This design was run with a modified .lib file in place of the original IHP SG13G2 PDK's. Gate delays, capacitances and power were changed (see the excerpt below), so these are not the results of the original IHP SG13G2. The PDK's .lef, .gds and wire RC files are unchanged.

--- src/rtl/bus_term_fifo.sv ---
// Per-terminal first-word-fall-through transmit FIFO feeding the bus arbiter.
// Presents its head word on D_pop with pndng and keeps sticky overflow/underflow flags.
module bus_term_fifo #(
  parameter int unsigned depth     = 16,
  parameter int unsigned ancho_pal = 32
) (
  input  logic                         clk,
  input  logic                         reset,
  input  logic                         wr_en,
  input  logic [ancho_pal-1:0]         wr_data,
  output logic                         full,
  output logic                         pndng,
  output logic [ancho_pal-1:0]         D_pop,
  input  logic                         pop,
  output logic [$clog2(depth+1)-1:0]   count,
  output logic                         overflow,
  output logic                         underflow,
  input  logic                         clr_err
);

  localparam int unsigned PtrW = (depth > 1) ? $clog2(depth) : 1;
  localparam int unsigned CntW = $clog2(depth + 1);

  logic [ancho_pal-1:0] mem_q [depth];
  logic [PtrW-1:0]      rd_ptr_q, rd_ptr_d;
  logic [PtrW-1:0]      wr_ptr_q, wr_ptr_d;
  logic [CntW-1:0]      count_q, count_d;
  logic                 overflow_q, overflow_d;
  logic                 underflow_q, underflow_d;
  logic                 empty, is_full;
  logic                 wr_ok, rd_ok;

  assign empty   = (count_q == '0);
  assign is_full = (count_q == CntW'(depth));

  // A pop frees the head slot in the same edge, so a full FIFO still takes a write.
  assign wr_ok = wr_en && (!is_full || pop);
  assign rd_ok = pop && !empty;

  always_comb begin
    rd_ptr_d    = rd_ptr_q;
    wr_ptr_d    = wr_ptr_q;
    count_d     = count_q;
    overflow_d  = overflow_q;
    underflow_d = underflow_q;

    if (wr_ok) begin
      wr_ptr_d = (wr_ptr_q == PtrW'(depth - 1)) ? '0 : wr_ptr_q + PtrW'(1);
    end
    if (rd_ok) begin
      rd_ptr_d = (rd_ptr_q == PtrW'(depth - 1)) ? '0 : rd_ptr_q + PtrW'(1);
    end

    unique case ({wr_ok, rd_ok})
      2'b10:   count_d = count_q + CntW'(1);
      2'b01:   count_d = count_q - CntW'(1);
      default: count_d = count_q;
    endcase

    if (clr_err) begin
      overflow_d  = 1'b0;
      underflow_d = 1'b0;
    end
    // Setting an error takes priority over a same-cycle clear.
    if (wr_en && is_full && !pop) overflow_d  = 1'b1;
    if (pop && empty)             underflow_d = 1'b1;
  end

  always_ff @(posedge clk) begin
    if (!reset) begin
      rd_ptr_q    <= '0;
      wr_ptr_q    <= '0;
      count_q     <= '0;
      overflow_q  <= 1'b0;
      underflow_q <= 1'b0;
    end else begin
      rd_ptr_q    <= rd_ptr_d;
      wr_ptr_q    <= wr_ptr_d;
      count_q     <= count_d;
      overflow_q  <= overflow_d;
      underflow_q <= underflow_d;
    end
  end

  always_ff @(posedge clk) begin
    if (reset && wr_ok) begin
      mem_q[wr_ptr_q] <= wr_data;
    end
  end

  assign count     = count_q;
  assign pndng     = !empty;
  assign full      = is_full;
  assign overflow  = overflow_q;
  assign underflow = underflow_q;
  assign D_pop     = empty ? '0 : mem_q[rd_ptr_q];

endmodule

--- config.mk ---
export PLATFORM = ihp-sg13g2
export DESIGN_NAME = bus_term_fifo
export DESIGN_NICKNAME = d
export VERILOG_FILES = /design/src/rtl/bus_term_fifo.sv
export SDC_FILE = /design/constraint.sdc
export NUM_CORES = 1
export LEC_CHECK = 0
export BUFFER_PORTS_ARGS = -buffer_cell sg13g2_buf_2
export CORE_MARGIN = 30
export CORE_UTILIZATION = 60
export CTS_CLUSTER_DIAMETER = 60
export DETAILED_ROUTE_END_ITERATION = 7
export LIB_FILES = /design/modified/sg13g2_stdcell_typ_1p20V_25C.lib
export PLACE_DENSITY = 0.81
export SLEW_MARGIN = 10
export SYNTH_ARGS = -nofsm -noshare
export SYNTH_HDL_FRONTEND = slang
export SYNTH_SLANG_ARGS = --single-unit
--- constraint.sdc ---
create_clock -name clk -period 2.9 [get_ports clk]
set_clock_uncertainty 0.2 [all_clocks]
set_input_delay 0.435 -clock clk [delete_from_list [all_inputs] [get_ports clk]]
set_output_delay 0.435 -clock clk [all_outputs]
set_load 0.05 [all_outputs]
--- ihp-sg13g2_excerpts/config.mk ---
# Some lines of ihp-sg13g2/config.mk
# The design's config.mk overrides what is set with ?=.
export DONT_USE_CELLS += \
sg13g2_lgcp_1 \
sg13g2_sighold \
sg13g2_slgcp_1 \
sg13g2_dfrbp_2
export IO_PLACER_V ?= Metal2
export IO_PLACER_H ?= Metal3
export MIN_ROUTING_LAYER    ?= Metal2
export MAX_ROUTING_LAYER    ?= Metal5
--- ihp-sg13g2_excerpts/tech.lef ---
# Some lines of ihp-sg13g2/lef/sg13g2_tech.lef
LAYER Metal2
  TYPE ROUTING ;
  DIRECTION VERTICAL ;
  PITCH 0.48 ;
  WIDTH 0.20 ;
END Metal2
LAYER Metal3
  TYPE ROUTING ;
  DIRECTION HORIZONTAL ;
  PITCH 0.42 ;
  WIDTH 0.20 ;
END Metal3
LAYER Metal4
  TYPE ROUTING ;
  DIRECTION VERTICAL ;
  PITCH 0.48 ;
  WIDTH 0.20 ;
END Metal4
LAYER Metal5
  TYPE ROUTING ;
  DIRECTION HORIZONTAL ;
  PITCH 0.42 ;
  WIDTH 0.20 ;
END Metal5
# Some lines of ihp-sg13g2/lef/sg13g2_stdcell.lef
SITE CoreSite
  CLASS CORE ;
  SIZE 0.48 BY 3.78 ;
END CoreSite
--- ihp-sg13g2_excerpts/setRC.tcl ---
# Some lines of ihp-sg13g2/setRC.tcl
# Resistance in kohm and capacitance in pF, per um of wire. Final timing uses extracted values instead.
set_layer_rc -layer Metal2 -resistance 2.53519E-03 -capacitance 1.69121E-04
set_layer_rc -layer Metal3 -resistance 1.54329E-03 -capacitance 1.82832E-04
set_layer_rc -layer Metal4 -resistance 6.31424E-04 -capacitance 1.66454E-04
set_layer_rc -layer Metal5 -resistance 6.84051E-04 -capacitance 8.57431E-05
set_wire_rc -signal -resistance 2.07259E-03 -capacitance 1.73072E-04
set_wire_rc -clock -resistance 2.48603E-03 -capacitance 1.44812E-04
--- ihp-sg13g2_excerpts/modified/cells.lib ---
/* modified .lib (not the original values) */
/* Excerpt of the modified library that the flow read. Cells: for some kinds of gate, the type with
   the most instances after synthesis of run 1. It also covers part of the worst setup path after
   layout of run 1. Delay tables are given for some arcs of that path, cut to the rows and columns
   near its slews and loads. Where several tables fit an arc's edges, the slowest sets its delay;
   tables that set no delay on this path are left out. Further tables are examples, with their first
   few index points only. Other cells, attributes and tables are omitted. */
/* /design/modified/sg13g2_stdcell_typ_1p20V_25C.lib (modified) */
library (sg13g2_stdcell_typ_1p20V_25C) {
  delay_model : table_lookup;
  capacitive_load_unit (1,pf);
  leakage_power_unit : "1pW";
  time_unit : "1ns";
  voltage_unit : "1V";
  input_threshold_pct_fall : 50;
  input_threshold_pct_rise : 50;
  nom_voltage : 1.2;
  output_threshold_pct_fall : 50;
  output_threshold_pct_rise : 50;
  slew_lower_threshold_pct_fall : 20;
  slew_lower_threshold_pct_rise : 20;
  slew_upper_threshold_pct_fall : 80;
  slew_upper_threshold_pct_rise : 80;
  power_lut_template (POWER_7x7ds1) {
    variable_1 : input_transition_time;
    variable_2 : total_output_net_capacitance;
  }
  lu_table_template (TIMING_DELAY_7x7ds1) {
    variable_1 : input_net_transition;
    variable_2 : total_output_net_capacitance;
  }
  power_lut_template (passive_POWER_7x1ds1) {
    variable_1 : input_transition_time;
  }
  cell (sg13g2_a21oi_1) {
    area : 9.072;
    cell_leakage_power : 143.096;
    pin (Y) {
      direction : "output";
      function : "!((A1*A2)+B1)";
      timing () {
        related_pin : "A2";
        timing_sense : negative_unate;
        timing_type : combinational;
        cell_fall (TIMING_DELAY_7x7ds1) {
          index_1 ("0.0966, 0.174, 0.3294");
          index_2 ("0.001, 0.0234");
          values ( \
            "0.0717999, 0.173827", \
            "0.0905413, 0.205844", \
            "0.116608, 0.258644" \
          );
        }
      }
    }
    pin (A1) {
      direction : "input";
      capacitance : 0.00298378;
      rise_capacitance : 0.00295606;
      fall_capacitance : 0.0030115;
    }
    pin (A2) {
      direction : "input";
      capacitance : 0.003019;
      rise_capacitance : 0.00306486;
      fall_capacitance : 0.00297313;
    }
    pin (B1) {
      direction : "input";
      capacitance : 0.00284951;
      rise_capacitance : 0.00291931;
      fall_capacitance : 0.00277971;
    }
  }
  cell (sg13g2_and2_1) {
    area : 9.072;
    cell_leakage_power : 293.109;
    pin (X) {
      direction : "output";
      function : "(A*B)";
      timing () {
        related_pin : "A";
        timing_sense : positive_unate;
        timing_type : combinational;
        cell_rise (TIMING_DELAY_7x7ds1) {
          index_1 ("0.0186, 0.0966");
          index_2 ("0.001, 0.0234, 0.039");
          values ( \
            "0.0669605, 0.136433, 0.180573", \
            "0.0994721, 0.169927, 0.213991" \
          );
        }
      }
    }
    pin (A) {
      direction : "input";
      capacitance : 0.00183064;
      rise_capacitance : 0.00183195;
      fall_capacitance : 0.00182933;
    }
    pin (B) {
      direction : "input";
      capacitance : 0.00182601;
      rise_capacitance : 0.00186444;
      fall_capacitance : 0.00178757;
    }
  }
  cell (sg13g2_buf_1) {
    area : 7.2576;
    cell_leakage_power : 228.356;
    pin (X) {
      direction : "output";
      function : "A";
      timing () {
        related_pin : "A";
        timing_sense : positive_unate;
        timing_type : combinational;
        cell_rise (TIMING_DELAY_7x7ds1) {
          index_1 ("0.174, 0.3294, 0.6408");
          index_2 ("0.0234, 0.039, 0.0648, 0.108");
          values ( \
            "0.181026, 0.227204, 0.303456, 0.430839", \
            "0.214866, 0.260957, 0.336865, 0.464099", \
            "0.263948, 0.309644, 0.385455, 0.512216" \
          );
        }
      }
    }
    pin (A) {
      direction : "input";
      capacitance : 0.00196915;
      rise_capacitance : 0.00199468;
      fall_capacitance : 0.00194362;
    }
  }
  cell (sg13g2_dfrbpq_1) {
    area : 48.9888;
    cell_leakage_power : 1194.61;
    pin (Q) {
      direction : "output";
      function : "IQ";
      timing () {
        related_pin : "CLK";
        timing_sense : non_unate;
        timing_type : rising_edge;
        cell_rise (TIMING_DELAY_7x7ds1) {
          index_1 ("0.0186, 0.0966");
          index_2 ("0.039, 0.0648, 0.108");
          values ( \
            "0.241034, 0.306435, 0.415218", \
            "0.275852, 0.340928, 0.449783" \
          );
        }
      }
    }
    pin (CLK) {
      direction : "input";
      capacitance : 0.00185569;
      rise_capacitance : 0.00198946;
      fall_capacitance : 0.00169961;
      internal_power () {
        rise_power (passive_POWER_7x1ds1) {
          index_1 ("0.0186, 0.0966, 0.174");
          values ( \
            "0.00651761, 0.00628969, 0.00630527" \
          );
        }
      }
    }
    pin (D) {
      direction : "input";
      capacitance : 0.000951145;
      rise_capacitance : 0.000944385;
      fall_capacitance : 0.000957912;
    }
    pin (RESET_B) {
      direction : "input";
      capacitance : 0.00340806;
      rise_capacitance : 0.00341472;
      fall_capacitance : 0.00340251;
    }
    ff (IQ,IQN) {
      clear : "RESET_B'";
      clocked_on : "CLK";
      next_state : "D";
    }
  }
  cell (sg13g2_inv_1) {
    area : 5.4432;
    cell_leakage_power : 130.417;
    pin (Y) {
      direction : "output";
      function : "!(A)";
      timing () {
        related_pin : "A";
        timing_sense : negative_unate;
        timing_type : combinational;
        cell_rise (TIMING_DELAY_7x7ds1) {
          index_1 ("0.0186, 0.0966, 0.174");
          index_2 ("0.001, 0.0234");
          values ( \
            "0.0185082, 0.0764072", \
            "0.0358501, 0.114641", \
            "0.0445134, 0.144927" \
          );
        }
      }
    }
    pin (A) {
      direction : "input";
      capacitance : 0.00220794;
      rise_capacitance : 0.00224778;
      fall_capacitance : 0.0021681;
    }
  }
  cell (sg13g2_mux2_1) {
    area : 18.144;
    cell_leakage_power : 285.753;
    pin (X) {
      direction : "output";
      function : "(!S*A0)+(S*A1)";
      internal_power () {
        related_pin : "S";
        rise_power (POWER_7x7ds1) {
          index_1 ("0.0186, 0.0966, 0.174");
          index_2 ("0.001, 0.0234, 0.039");
          values ( \
            "0.00526453, 0.00548527, 0.00550122", \
            "0.00521155, 0.0054211, 0.00545498", \
            "0.00519345, 0.00536194, 0.00539767" \
          );
        }
      }
    }
    pin (A0) {
      direction : "input";
      capacitance : 0.00208541;
      rise_capacitance : 0.00211726;
      fall_capacitance : 0.00205356;
    }
    pin (A1) {
      direction : "input";
      capacitance : 0.00216346;
      rise_capacitance : 0.00219518;
      fall_capacitance : 0.00213174;
    }
    pin (S) {
      direction : "input";
      capacitance : 0.00378773;
      rise_capacitance : 0.00382244;
      fall_capacitance : 0.00375302;
    }
  }
  cell (sg13g2_mux4_1) {
    area : 38.1024;
    pin (X) {
      direction : "output";
      function : "(A0*(!S0*!S1))+(A1*(S0*!S1))+(A2*(!S0*S1))+(A3*(S0*S1))";
      timing () {
        related_pin : "S0";
        timing_sense : negative_unate;
        timing_type : combinational;
        when : "(A2 * !A3 * S1)";
        cell_fall (TIMING_DELAY_7x7ds1) {
          index_1 ("0.0966, 0.174, 0.3294");
          index_2 ("0.001, 0.0234");
          values ( \
            "0.182854, 0.24588", \
            "0.202554, 0.265512", \
            "0.231541, 0.29435" \
          );
        }
      }
    }
    pin (A0) {
      direction : "input";
      capacitance : 0.0020868;
      rise_capacitance : 0.00211941;
      fall_capacitance : 0.00205419;
    }
    pin (A1) {
      direction : "input";
      capacitance : 0.00206981;
      rise_capacitance : 0.00210041;
      fall_capacitance : 0.00203921;
    }
    pin (A2) {
      direction : "input";
      capacitance : 0.00208579;
      rise_capacitance : 0.0021171;
      fall_capacitance : 0.00205448;
    }
    pin (A3) {
      direction : "input";
      capacitance : 0.00213211;
      rise_capacitance : 0.00216254;
      fall_capacitance : 0.00210166;
    }
    pin (S0) {
      direction : "input";
      capacitance : 0.00618659;
      rise_capacitance : 0.007373;
      fall_capacitance : 0.00500017;
    }
    pin (S1) {
      direction : "input";
      capacitance : 0.00376354;
      rise_capacitance : 0.00380498;
      fall_capacitance : 0.0037221;
    }
  }
  cell (sg13g2_nand2b_1) {
    area : 9.072;
    cell_leakage_power : 177.493;
    pin (Y) {
      direction : "output";
      function : "!(!A_N*B)";
      timing () {
        related_pin : "A_N";
        timing_sense : positive_unate;
        timing_type : combinational;
        cell_fall (TIMING_DELAY_7x7ds1) {
          index_1 ("0.0186, 0.0966");
          index_2 ("0.001, 0.0234, 0.039");
          values ( \
            "0.0375902, 0.0952116, 0.133659", \
            "0.0569149, 0.114892, 0.153432" \
          );
        }
      }
    }
    pin (A_N) {
      direction : "input";
      capacitance : 0.00150226;
      rise_capacitance : 0.00152231;
      fall_capacitance : 0.00148221;
    }
    pin (B) {
      direction : "input";
      capacitance : 0.002027;
      rise_capacitance : 0.00210629;
      fall_capacitance : 0.00194772;
    }
  }
  cell (sg13g2_nor2_1) {
    area : 7.2576;
    cell_leakage_power : 109.459;
    pin (Y) {
      direction : "output";
      function : "!(A+B)";
      timing () {
        related_pin : "A";
        timing_sense : negative_unate;
        timing_type : combinational;
        cell_rise (TIMING_DELAY_7x7ds1) {
          index_1 ("0.0186, 0.0966");
          index_2 ("0.001, 0.0234, 0.039");
          values ( \
            "0.0364947, 0.150438, 0.228546", \
            "0.0570812, 0.177515, 0.255885" \
          );
        }
      }
    }
    pin (A) {
      direction : "input";
      capacitance : 0.00209807;
      rise_capacitance : 0.0020784;
      fall_capacitance : 0.00211773;
    }
    pin (B) {
      direction : "input";
      capacitance : 0.00201415;
      rise_capacitance : 0.00206501;
      fall_capacitance : 0.00196328;
    }
  }
  cell (sg13g2_o21ai_1) {
    area : 9.072;
    cell_leakage_power : 303.936;
    pin (Y) {
      direction : "output";
      function : "!((A1+A2)*B1)";
      timing () {
        related_pin : "B1";
        timing_sense : negative_unate;
        timing_type : combinational;
        when : "(!A1 * A2)";
        cell_rise (TIMING_DELAY_7x7ds1) {
          index_1 ("0.0186, 0.0966, 0.174");
          index_2 ("0.001, 0.0234");
          values ( \
            "0.0246386, 0.0976312", \
            "0.0469925, 0.138421", \
            "0.0587616, 0.172443" \
          );
        }
      }
      internal_power () {
        related_pin : "B1";
        rise_power (POWER_7x7ds1) {
          index_1 ("0.0186, 0.0966");
          index_2 ("0.001, 0.0234");
          values ( \
            "0.00122556, 0.00159721", \
            "0.00111457, 0.0014264" \
          );
        }
      }
    }
    pin (A1) {
      direction : "input";
      capacitance : 0.00289953;
      rise_capacitance : 0.00297919;
      fall_capacitance : 0.00281987;
    }
    pin (A2) {
      direction : "input";
      capacitance : 0.00287292;
      rise_capacitance : 0.00303368;
      fall_capacitance : 0.00271215;
    }
    pin (B1) {
      direction : "input";
      capacitance : 0.00276028;
      rise_capacitance : 0.00283767;
      fall_capacitance : 0.00268289;
    }
  }
  cell (sg13g2_or2_1) {
    area : 9.072;
    cell_leakage_power : 183.832;
    pin (X) {
      direction : "output";
      function : "(A+B)";
      timing () {
        related_pin : "A";
        timing_sense : positive_unate;
        timing_type : combinational;
        cell_rise (TIMING_DELAY_7x7ds1) {
          index_1 ("0.0186, 0.0966, 0.174");
          index_2 ("0.001, 0.0234");
          values ( \
            "0.0586214, 0.127235", \
            "0.0972716, 0.166429", \
            "0.122197, 0.192259" \
          );
        }
      }
    }
    pin (A) {
      direction : "input";
      capacitance : 0.00222187;
      rise_capacitance : 0.00221337;
      fall_capacitance : 0.00223037;
    }
    pin (B) {
      direction : "input";
      capacitance : 0.00206741;
      rise_capacitance : 0.00211406;
      fall_capacitance : 0.00202074;
    }
  }
  cell (sg13g2_tiehi) {
    area : 7.2576;
    cell_leakage_power : 84.7765;
    pin (L_HI) {
      direction : "output";
      function : "1";
    }
  }
  cell (sg13g2_xnor2_1) {
    area : 14.5152;
    cell_leakage_power : 477.179;
    pin (Y) {
      direction : "output";
      function : "!(A^B)";
      timing () {
        related_pin : "A";
        timing_sense : non_unate;
        timing_type : combinational;
        cell_rise (TIMING_DELAY_7x7ds1) {
          index_1 ("0.0186, 0.0966");
          index_2 ("0.001, 0.0234, 0.039");
          values ( \
            "0.0467806, 0.160317, 0.237658", \
            "0.0704665, 0.187981, 0.265636" \
          );
        }
      }
    }
    pin (A) {
      direction : "input";
      capacitance : 0.00427256;
      rise_capacitance : 0.00429778;
      fall_capacitance : 0.00424734;
    }
    pin (B) {
      direction : "input";
      capacitance : 0.00386712;
      rise_capacitance : 0.0038833;
      fall_capacitance : 0.00385093;
    }
  }
}
# results with the modified .lib
# Word-level counts from Yosys, hierarchy flattened
# Memory sizes are Yosys's and may differ from the RTL's. A register that Yosys moved wholly into a read port is not among the register bits.
# Index checks and enable logic that the tools add are counted.
# classes
n_eq_ne,5
reduce_logical,14
n_addsub,4
n_mux,11
# op_table
op,n
$mux 32,1
$mux 4,4
$pmux 5 s2,1
$add 4x1->4 const B,2
$eq 4x4->1 const B,2
$logic_and 1x1->1,6
$reduce_bool 2->1,3
$add 5x1->5 const B,1
$eq 5x5->1 const B,1
$logic_not 5->1,1
$mux 1,5
$sub 5x1->5 const B,1
$logic_not 1->1,3
$eq 2x1->1 const B,1
$eq 2x2->1 const B,1
$logic_or 1x1->1,1
# totals
n_memories,1
reg_bits,15
out_inout_bits,41
in_bits,37
ram_bits,512
# mem_list
name,words,width,read_ports,rd_clocked_by_memory_dff,write_ports,line_no,text
mem_q,16,32,1,1,1,24,logic [ancho_pal-1:0] mem_q [depth];

# Logic depth before layout (Yosys ltp)
# Gate-level depths: netlist of run 1.
# depth
ltp_word,7
ltp_mapped,10
depth_no_buf,5

# Least setup slack after synthesis of run 1
# No wires, ideal clock.
# synth_timing
kind,reg-to-output
startpoint,"register count_q[0], in the netlist count[0]"
endpoint,output port D_pop[23]
required_ns,2.265
path_buffers,5
slack_ns,0.981
stages_incl_launch_ff,11
arrival_ns,1.284
cell_sequence,dfrbpq_1 > buf_16 > nor4_2 > buf_8 > and2_1 > buf_8 > inv_4 > buf_16 > buf_16 > o21ai_1 > a21oi_1
# synth_between
elab_chain_len,2
# synth_rtl
element,line_no,text
"start, declared",27,"logic [CntW-1:0] count_q, count_d;"
"start signal, assigned",79,count_q <= count_d;
$logic_not 5->1,33,assign empty = (count_q == '0);
$mux 32,96,assign D_pop = empty ? '0 : mem_q[rd_ptr_q];
"end, declared",13,"output logic [ancho_pal-1:0] D_pop,"
# No other way between the ends.

# Cells and area after synthesis of run 1, for the excerpt's cell types
# synth_cell_usage
cell_type,n,total_area_um2
dfrbpq_1,531,26013.1
mux2_1,503,9126.4
mux4_1,128,4877.1
buf_1,75,544.3
o21ai_1,65,589.7
a21oi_1,46,417.3
nand2b_1,34,308.4
nor2_1,12,87.1
xnor2_1,8,116.1
inv_1,8,43.5
and2_1,7,63.5
or2_1,4,36.3
tiehi,1,7.3
types not in the excerpt (20),219,5140.2
total,1641,47370.3

# Cell delays on the worst setup path of the routed design of run 1
# Extracted parasitics: loads include the wires, and delays are computed at the effective capacitance, not at the whole load.
# layout_launch
kind,reg-to-output
launch_clk_at_ns,0.3222
# layout_arcs
cell_type,pins,edge_in_out,wire_delay_in_ns,input_transition_ns,fanout,output_load_pF,arc_delay_ns,out_arrival_ns
dfrbpq_1,CLK->Q,rise->rise,0.0000,0.0229,7,0.0523,0.2759,0.5981
buf_1,A->X,rise->rise,0.0001,0.1967,6,0.0464,0.2533,0.8514
buf_1,A->X,rise->rise,0.0008,0.2061,8,0.0697,0.3238,1.1759
mux4_1,S0->X,rise->fall,0.0011,0.3048,1,0.0028,0.2319,1.4089
nand2b_1,A_N->Y,fall->fall,0.0000,0.0333,1,0.0036,0.0478,1.4568
o21ai_1,B1->Y,fall->rise,0.0000,0.0345,1,0.0069,0.0495,1.5063
a21oi_1,A2->Y,rise->fall,0.0001,0.1061,1,0.0168,0.1468,1.6532
buf_2,A->X,fall->fall,0.0006,0.1207,1,0.0539,0.1861,1.8398
# layout_path_end
arrival_ns,1.8408
required_ns,2.2650
slack_ns,0.4242

# results with the modified .lib
==> results of run 1 <==
placed cells by master, fill, tap and decap left out, types with 2 or more instances in the layout:
master / count
mux2_2: 47
nand2_1: 8
xnor2_1: 8
nand3_1: 7
inv_4: 4
buf_16: 97
buf_1: 211
nor2_1: 12
dfrbpq_1: 531
nand2_2: 12
or2_1: 4
inv_1: 8
buf_2: 88
nand2b_1: 34
and2_1: 7
nor3_2: 3
nor2b_1: 2
tiehi: 531
inv_2: 3
a21oi_1: 46
nor3_1: 2
nand4_1: 3
o21ai_1: 65
mux4_1: 128
nand2b_2: 4
mux2_1: 503
state kept, by name (all words and copies together), names as in the netlist, named ones only:
register,cells
count,5
mem_q,512
overflow,1
rd_ptr_q,4
underflow,1
wr_ptr_q,4
where the power goes:
| group | internal [mW] | total [mW] | switching [mW] |
|---|---|---|---|
| clock | 4.24 | 6.16 | 1.92 |
| combinational | 0.605 | 1.33 | 0.729 |
| sequential | 6.39 | 6.61 | 0.221 |
worst max-delay path, stage by stage, from the launching register on:
cell      delay, ps
dfrbpq_1        280
buf_1           250
buf_1           320
mux4_1          230
nand2b_1         50
o21ai_1          50
a21oi_1         150
buf_2           190
worst min-delay path by stage:
stage	from	endpoint	slack (ps)	cells past startpoint
floorplan	mem_q[9][14]	mem_q[9][14]	50	1
global placement	overflow	overflow	50	2
detailed placement	mem_q[2][26]	mem_q[2][26]	60	1
CTS	wr_data[19]	mem_q[13][19]	30	2
global route	wr_data[19]	mem_q[13][19]	30	2
finish	mem_q[1][25]	mem_q[1][25]	60	1
stage by stage:
stage,hold WS [ps],cell area (um2),setup slack [ps],cells
final,63.0,53800,424,2374
after global routing,26.9,53800,246,2374
after CTS,33.7,53800,354,2374
after detailed placement,59.2,49300,734,2266
after global placement,46.9,49300,686,2266
after floorplan,50.4,51200,981,2171
final cells by class:
class / instances / share of cell area
inverter: 9 / 0.00101
sequential: 531 / 0.484
clock inverter: 6 / 0.00101
clock buffer: 102 / 0.0825
timing repair buffer: 294 / 0.0426
tie: 531 / 0.0717
multi-input combinational: 901 / 0.317
logic make-up after synthesis:
| group | after synthesis | share of synthesized area |
|---|---|---|
| buf+inv | 208 | 0.0902 |
| compound gates | 115 | 0.0224 |
| mux | 678 | 0.315 |
| xor+xnor | 8 | 0.00245 |
| simple gates | 100 | 0.0202 |
| other cells | 1 | 0.000153 |
| flops | 531 | 0.549 |
routing by layer:
metal | wire length [um] | vias up | part of all wire
Metal1 | - | 7452 | -
Metal3 | 33800 | 163 | 0.42
Metal4 | 1120 | 2 | 0.014
Metal5 | 5 | - | 0.000063
Metal2 | 44700 | 6838 | 0.56
==> results.md, run 1 <==
* Via count at 14.5k
* RSZ-0062 raised after global routing: false
* TritonCTS Sinks at 531
* N_taps at 0
* Post_cts resized at 0
* DRT Pass-1 Iters at 6
* # Max-Cap Violations at 0
* Final setup vio count at 0
* Die W at about 340 um
* RePlAce Congestion at just under 0.5
* Starting density of the core at 0.604
* Setup Fix Bufs, Post-CTS at 0
* Mean post-synth cell area at about 29 um2
* Area grow syn2layout at 13.5%
* Critical path startpoint category: register
* Register area at 26000 um2
* First-pass GRT wire length at 121000 um
* Area of the multi-input gates at approximately 17000 um2
* Violated checks: max-fanout violations
* Metal4 Usage GRT at 0.00145
* Critical path arrival at between 1500 and 2000 ps
* Routing usage on Metal2 at 0.227
* ANT nets after route at 0
* Top-area cell type share of the netlist area at 0.549
* Power per Cell Area at 262 nW/um2
* Vias in the first global route at roughly 16k
* IO buf count at 77
* I/O pin count at 78
* Clk Latency, worst-skew pair at 320 ps
* 1st-iter DRT viols at 640
* Total CTS buffers at 87
* Seq/Total Area, Yosys at 0.549
* Status: complete, but fails checks
* Layout Nets at around 2.4k
* Gr usage total at 0.0889
* WL final at 79700 um
* Clk root buf: buf_16
* Post-Syn Area at around 47000 um2
* Util after Layout at 0.686
* Post-route DRC violation count at 0
* Synth area leader: dfrbpq_1
* Grt Metal3 use at 0.136
* Max-fanout violation count at 1
* Cells after synthesis at 1641
* Core area at roughly 78000 um2
* Final hold violation count at 0
* Clock Path Buffers at 3
* Cell depth of the worst flop-to-flop path at 7
* Top-count cell post-synth: dfrbpq_1
* Worst endpoint required time at roughly 2300 ps
* H-tree Lvls at 4
* List of most frequent post-synthesis cells: 531 x dfrbpq_1, 503 x mux2_1, 128 x mux4_1
* Pin count of the biggest net entering global routing at 17
* WS Path Type: register to output pin
* Pwr Total at roughly 14 mW
* Ratio of cells with drive above 1 in the final layout at 0.110
* RR Endpoint: mem_q[4][9]
* Clock input transition at the sequential cells of the worst setup and hold paths at around 20 ps
* # diodes at 0
* CTS tree: done
* Highest clock rate at a little over 400 MHz
* Overflow after GRT at 0
* HP Class: register to register
* Synth Flop Type: dfrbpq_1
* Worst r2r src: count[4]
* R2r setup slk at 1090 ps
* Gr busiest metal: Metal2
* Leak at 3160 nW
* Setup TNS at 0 ps
* Peak VDD IR at 0.00527 V
* Flops & latches, synth at between 500 and 600
* Dominant cells by area after synthesis: dfrbpq_1 55%, mux2_1 19%, mux4_1 10%, buf_16 5.6%, mux2_2 2.0%
* Post-CTS Hold Fix Bufs at 0
* Number of fill cells at 3146
* FP Rows at 74
* Post-synth cell types at 33
* YS warnings at 1
* Die Height at roughly 340 um
* Critical path endpoint: D_pop[5]
* Worst Tran Pin Value at about 400 ps
* Minimum clock period at approximately 2500 ps
* Critical path capture point type: output pin
* HPWL after DPL at a little under 60000 um
* Avg WL per Cell at 33.6 um
* Final Max Tran Viols at 0
* Worst-path fanout max at 8
* Via density at ~6.1
* Max_slew headroom at 0.842
* Period utilization at 0.854
* Initial antenna violation count at 0
* Full die area at around 120000 um2
Note: power is estimated with default switching activity, not from simulation.
==> inputs of run 2 (changes only) <==
--- a/config.mk
+++ b/config.mk
@@ -6,6 +6,7 @@
 export NUM_CORES = 1
 export LEC_CHECK = 0
 export BUFFER_PORTS_ARGS = -buffer_cell sg13g2_buf_2
+export CORE_ASPECT_RATIO = 0.6
 export CORE_MARGIN = 30
 export CORE_UTILIZATION = 60
 export CTS_CLUSTER_DIAMETER = 60
# results with the modified .lib
==> run 2 against run 1 <==
Sequential share of layout area about the same. Final cell count about the same. The flow still finishes with violations (max-fanout violations). Global-route usage increased by 0.26 points. Critical path type unchanged. Largest cell class unchanged.
==> results.md, run 2 (same netlist as run 1, synthesis figures left out) <==
* Setup Fix Bufs, Post-CTS at 0 (unchanged)
* Initial antenna violation count at 0 (unchanged)
* DP Area at 49300 um2 (+0.12%)
* Number of fill cells at 3125 (-0.67%)
* N_taps at 0 (unchanged)
* Clock Path Buffers at 3 (unchanged)
* Final hold violation count at 0 (unchanged)
* RePlAce Congestion at 0.459 (-5.7%)
* Avg WL per Cell at 35.0 um (+4.4%)
* Area grow syn2layout at 13.6% (about the same)
* # diodes at 0 (unchanged)
* Vias in the first global route at 16.2k (+2.0%)
* Worst endpoint required time at 2270 ps (about the same)
* CP dominant cell by count: buf_2
* Layout Nets at 2397 (+0.21%)
* Final Max Tran Viols at 0 (unchanged)
* Non-filler instance count after layout at 2373 (-0.042%)
* H-tree Lvls at 4 (unchanged)
* Reg with most FFs: mem_q
* TritonCTS Sinks at 531 (unchanged)
* Slowest stage delay, CP at 310 ps (about the same)
* Status: complete, but fails checks
* Total CTS buffers at 84 (-3.4%)
* Clk Latency, worst-skew pair at 330 ps (about the same)
* Area of the multi-input gates at 17100 um2 (unchanged)
* Critical path arrival at 1920 ps (+80 ps)
* Max_slew headroom at 0.844 (+0.00213)
* Critical path startpoint category: register
* Max-fanout violation count at 1 (unchanged)
* Largest register FFs at 512 (unchanged)
* DRT Pass-1 Iters at 4 (-2)
* ANT nets after route at 0 (unchanged)
* Full die area at 117000 um2 (+0.95%)
* Worst Tran Pin Value at 391 ps (-5.33 ps)
* Starting density of the core at 0.607 (+0.00254)
* Final setup vio count at 0 (unchanged)
* WS Path Type: register to output pin
* CTS tree: done
* Period utilization at 0.880 (+0.0260)
* RSZ-0062 raised after global routing: false
* Worst-path fanout max at 8 (unchanged)
* Util after Layout at 0.689 (+0.00309)
* Critical path capture point type: output pin
* Die W at 423 um (+24%)
* WL final at 83100 um (+4.3%)
* Clk root buf: buf_16
* HPWL after DPL at 60600 um (+4.6%)
* HP Class: register to register
* Setup TNS at 0 ps (unchanged)
* Critical path, cell by cell: buf_2, buf_1, mux4_1, mux2_1, o21ai_1, a21oi_1, buf_2
* Core area at 78100 um2 (-0.42%)
* First-pass GRT wire length at 125000 um (+3.1%)
* Overflow after GRT at 0 (unchanged)
* # Max-Cap Violations at 0 (unchanged)
* Leak at 3130 nW (-0.94%)
* Post-route DRC violation count at 0 (unchanged)
* 1st-iter DRT viols at 627 (-2.0%)
* FP Rows at 57 (-23%)
* Pwr Total at 14.2 mW (+0.35%)
* Slowest CP cell: buf_1
* Most frequent cells in the layout: 531 x dfrbpq_1, 531 x tiehi, 503 x mux2_1
* Placed cell count at 2273 (+0.31%)
* Ratio of cells with drive above 1 in the final layout at 0.110 (about the same)
* Via count at 14.6k (+0.88%)
* Via density at 6.14 (+0.92%)
* Clock input transition at the sequential cells of the worst setup and hold paths at 20 ps (about the same)
* Highest clock rate at 392 MHz (-3.0%)
* Fin area at 53800 um2 (about the same)
* Power per Cell Area at 263 nW/um2 (+0.31%)
* Register area at 26000 um2 (unchanged)
* I/O pin count at 78 (unchanged)
* Minimum clock period at 2550 ps (+75.3 ps)
* Peak VDD IR at 0.00576 V (+9.4%)
* Pin count of the biggest net entering global routing at 17 (unchanged)
* Gr usage total at 0.0915 (+0.00263)
* Die Height at 278 um (-19%)
* Violated checks: max-fanout violations
* IO buf count at 77 (unchanged)
-- run 2: metrics by stage --
stage	hold slack, ps	setup WS, ps
after floorplan	50.4	981
final	54.7	349
after global placement	49.0	730
after global routing	13.2	173
after CTS	18.4	308
after detailed placement	53.5	738
-- run 2: what timing repair did --
| item | CTS | global route |
|---|---|---|
| gates resized for setup | 0 | 0 |
| hold buffers | 0 | 1 |
| hold endpoints to repair | 0 | 1 |
-- run 2: critical path: cells and delay by family (launching register included) --
family,cells,cell delay (ps)
buffers and inverters,3,700
AO/OA/AOI/OAI,2,250
flip-flops,1,280
multiplexers,2,360
-- run 2: path summary, 6_finish.rpt --
kind | startpoint | endpoint | slack, ps | cells past startpoint
min reg2reg | overflow | overflow | 50 | 2
min | overflow | overflow | 50 | 2
max | register | D_pop[10] | 350 | 7
max reg2reg | count[0] | mem_q[1][24] | 1040 | 6
-- run 2: layout make-up --
| class | count | share of cell area |
|---|---|---|
| clock buffer | 99 | 0.0824 |
| sequential | 531 | 0.484 |
| multi-input combinational | 901 | 0.317 |
| tie | 531 | 0.0716 |
| timing repair buffer | 302 | 0.0440 |
| inverter | 9 | 0.00101 |
-- run 2: routing by layer --
| metal | routed length [um] | GRT usage |
|---|---|---|
| Metal2 | 43000 | 0.216 |
| Metal3 | 38800 | 0.155 |
| Metal4 | 1270 | 0.000788 |
| Metal5 | 0 | 0 |
-- run 2: power by group --
part	internal, mW	switching (mW)
sequential	6.39	0.227
combinational	0.608	0.746
clock	4.24	1.95
==> inputs of run 3 (changes only) <==
--- a/config.mk
+++ b/config.mk
@@ -5,14 +5,15 @@
 export SDC_FILE = /design/constraint.sdc
 export NUM_CORES = 1
 export LEC_CHECK = 0
-export BUFFER_PORTS_ARGS = -buffer_cell sg13g2_buf_2
+export ABC_AREA = 1
+export BUFFER_PORTS_ARGS = -buffer_cell sg13g2_buf_1
 export CORE_ASPECT_RATIO = 0.6
 export CORE_MARGIN = 30
 export CORE_UTILIZATION = 60
 export CTS_CLUSTER_DIAMETER = 60
 export DETAILED_ROUTE_END_ITERATION = 7
 export LIB_FILES = /design/modified/sg13g2_stdcell_typ_1p20V_25C.lib
-export PLACE_DENSITY = 0.81
+export PLACE_DENSITY = 0.8
 export SLEW_MARGIN = 10
 export SYNTH_ARGS = -nofsm -noshare
 export SYNTH_HDL_FRONTEND = slang
# results with the modified .lib
==> run 3 against run 2 <==
The flow still finishes with violations (max-fanout violations). Final cell count up 63%. Power up 8.8%. Sequential cell count unchanged. Worst hold slack worse by 19 ps. Non-clock buffer count up 162. Worst setup slack worse by 100 ps. Sequential power about the same. Clock power about the same. Wire length up 26%. Fmax down 3.9%. Synthesized area up 3.8%. Critical path type unchanged. Critical endpoint is now D_pop[28].
==> results.md, run 3 <==
* Net Switching at 4.08 mW (+40%)
* Pint at 11.3 mW (+0.72%)
* Post_cts resized at 0 (unchanged)
* Overflow after GRT at 0 (unchanged)
* Non-filler instance count after layout at 3865 (+63%)
* Mean post-synth cell area at 16.2 um2 (-44%)
* N_taps at 0 (unchanged)
* Worst-path fanout max at 8 (unchanged)
* Pin count of the biggest net entering global routing at 17 (unchanged)
* Area grow syn2layout at 14.1%
* # Max-Cap Violations at 0 (unchanged)
* Worst Tran Pin Value at 337 ps (-53.8 ps)
* WS Path Type: register to output pin
* Post-synth cell types at 24 (-27%)
* Die W at 430 um (+1.6%)
* Worst endpoint required time at 2270 ps (about the same)
* Ratio of cells with drive above 1 in the final layout at 0.0362 (-0.0738)
* Gr usage total at 0.110 (+0.0183)
* Critical path capture point type: output pin
* Period utilization at 0.916 (+0.0360)
* Core area at 80900 um2 (+3.6%)
* Max_slew headroom at 0.865 (+0.0214)
* Commonest non-fill, non-tap cell in the layout: nand2_1
* Worst r2r src: count[0]
* Minimum clock period at 2660 ps (+104 ps)
* Synth Flop Type: dfrbpq_1
* Initial antenna violation count at 1 (+1)
* Switch share at 0.265 (+0.0586)
* Setup Fix Bufs, Post-CTS at 0 (unchanged)
* Via count at 23.0k (+58%)
* Leak at 3160 nW (+0.92%)
* Comb pwr share at 0.170 (+0.074)
* Power per Cell Area at 274 nW/um2 (+4.3%)
* Setup WS post-layout at 245 ps (-104 ps)
* TritonCTS Sinks at 531 (unchanged)
* WL final at 105000 um (+26%)
* Placement Setup Slack at 592 ps (-145 ps)
* Full die area at 121000 um2 (+3.1%)
* RR Endpoint: mem_q[2][17]
* H-tree Lvls at 4 (unchanged)
* Post-route DRC violation count at 0 (unchanged)
* Reg with most FFs: mem_q
* Final Max Tran Viols at 0 (unchanged)
* Critical path arrival at 2020 ps (+100 ps)
* Post-CTS Hold Fix Bufs at 0 (unchanged)
* Flops & latches, synth at 531 (unchanged)
* Cells after synthesis at 3041 (+85%)
* Top-area cell type share of the netlist area at 0.529 (-0.0200)
* Via density at 5.94 (-3.3%)
* R2r setup slk at 1060 ps (+20 ps)
* Peak VDD IR at 0.0143 V (+150%)
* Util after Layout at 0.693 (+0.00396)
* I/O pin count at 78 (unchanged)
* Setup TNS at 0 ps (unchanged)
* Hold Startpoint: mem_q[12][18]
* Synth area leader: dfrbpq_1
* Final setup vio count at 0 (unchanged)
* Layout Nets at 3890 (+62%)
* Cell depth of the worst flop-to-flop path at 14 (+8)
* Fin area at 56100 um2 (+4.2%)
* First-pass GRT wire length at 161000 um (+29%)
* Final hold violation count at 0 (unchanged)
* Largest register FFs at 512 (unchanged)
* Vias in the first global route at 23.0k (+42%)
* Flop pwr share at 0.429 (-0.038)
* ANT nets after route at 0 (unchanged)
* Placed cell count at 3767 (+66%)
* Clk root buf: buf_16
* Dominant cells by area after synthesis: dfrbpq_1 53%, nand2_1 13%, o21ai_1 11%, nand3_1 7.3%, buf_8 4.7%
* DP Area at 51700 um2 (+4.7%)
* Most frequent cells in the layout: 902 x nand2_1, 592 x o21ai_1, 531 x dfrbpq_1, 531 x tiehi, 456 x buf_1
* Total CTS buffers at 84 (unchanged)
* HP Class: register to register
* Die Height at 282 um (+1.5%)
* Violated checks: max-fanout violations
* Avg WL per Cell at 27.2 um (-22%)
* CTS tree: done
* HPWL after DPL at 79300 um (+31%)
* Critical path startpoint category: register
* RePlAce Congestion at 0.466 (+1.6%)
* YS warnings at 1 (unchanged)
* Worst hold stages at 2 (unchanged)
* Post-Syn Area at 49200 um2 (+3.8%)
* RSZ-0062 raised after global routing: false
* Clock input transition at the sequential cells of the worst setup and hold paths at 20 ps (about the same)
* Seq/Total Area, Yosys at 0.529 (-0.0200)
* Clk Latency, worst-skew pair at 330 ps (about the same)
* Top-count cell post-synth: nand2_1
* IO buf count at 77 (unchanged)
* Hold endpoint: mem_q[12][18]
* Max-fanout violation count at 1 (unchanged)
* # diodes at 0 (unchanged)
* Clock Path Buffers at 3 (unchanged)
* 1st-iter DRT viols at 1499 (+140%)
* Highest clock rate at 377 MHz (-3.9%)
* Status: complete, but fails checks
* Starting density of the core at 0.607 (+0.000815)
* FP Rows at 58 (+1.8%)
* Clk pwr share at 0.401 (-0.036)
* List of most frequent post-synthesis cells: 902 x nand2_1, 592 x o21ai_1, 531 x dfrbpq_1
* DRT Pass-1 Iters at 5 (+1)
[run 3: changes by cell type in the layout (fill, tap and decap cells not counted), sizes merged, moves of 8 or more]
cell and change:
and3 +8, nand2b +101, buf +161, a21oi -35, o21ai +527, a21o +23
inv +127, nand2 +903, mux2 -550, nand3 +386, mux4 -128
[run 3: worst max-delay path by stage]
stage	to	start	slack (ps)
6_report	D_pop[28]	register	240
4_1_cts	D_pop[1]	register	180
3_3_place_gp	D_pop[1]	register	660
3_5_place_dp	D_pop[1]	register	590
2_1_floorplan	D_pop[18]	count[0]	1220
5_1_grt	D_pop[1]	register	20
[run 3: logic make-up (layout without fill, tap and decap cells)]
group,after synthesis,in the layout,synth area share
xor+xnor,2,2,0.000591
flops,531,531,0.529
buf+inv,403,697,0.112
other cells,1,531,0.000148
compound gates,628,628,0.118
simple gates,1476,1476,0.241
[run 3: critical path: stages (launching register included)]
cell      delay (ps)
dfrbpq_1         240
buf_1            190
buf_1            190
buf_1            170
buf_1            170
buf_1            180
nand2_1           50
nand3_1           30
a21o_1           100
nand3_1           70
nand2_1           40
nand2_1           30
inv_1             30
buf_1            220
[run 3: area by class of cell]
type,instances,area (um2)
clock buffer,97,4400
sequential,531,26000
inverter,135,778
timing repair buffer,464,3380
tie,531,3850
fill,3804,24900
clock inverter,1,10.9
multi-input combinational,2106,17600
[run 3: layer usage]
metal / part of all wire / wire (um) / global-route usage
Metal2: 0.48 / 50200 / 0.253
Metal5: 0.00077 / 81 / 0
Metal3: 0.48 / 49900 / 0.190
Metal4: 0.046 / 4820 / 0.00250
[run 3: metrics by stage]
stage          total power [mW]  hold WS (ps)
6_report                   15.4          35.5
5_1_grt                    16.0          38.0
4_1_cts                    15.4          23.0
3_5_place_dp               9.21          29.4
3_3_place_gp               9.11          26.2
2_1_floorplan              8.36          18.3
[run 3: power groups by stage]
stage / logic [mW] / registers, mW / clock network, mW
4_1_cts: 2.60 / 6.61 / 6.18
6_report: 2.61 / 6.61 / 6.17
2_1_floorplan: 1.79 / 6.57 / 0
3_5_place_dp: 2.56 / 6.65 / 0
5_1_grt: 2.92 / 6.65 / 6.41
3_3_place_gp: 2.49 / 6.62 / 0
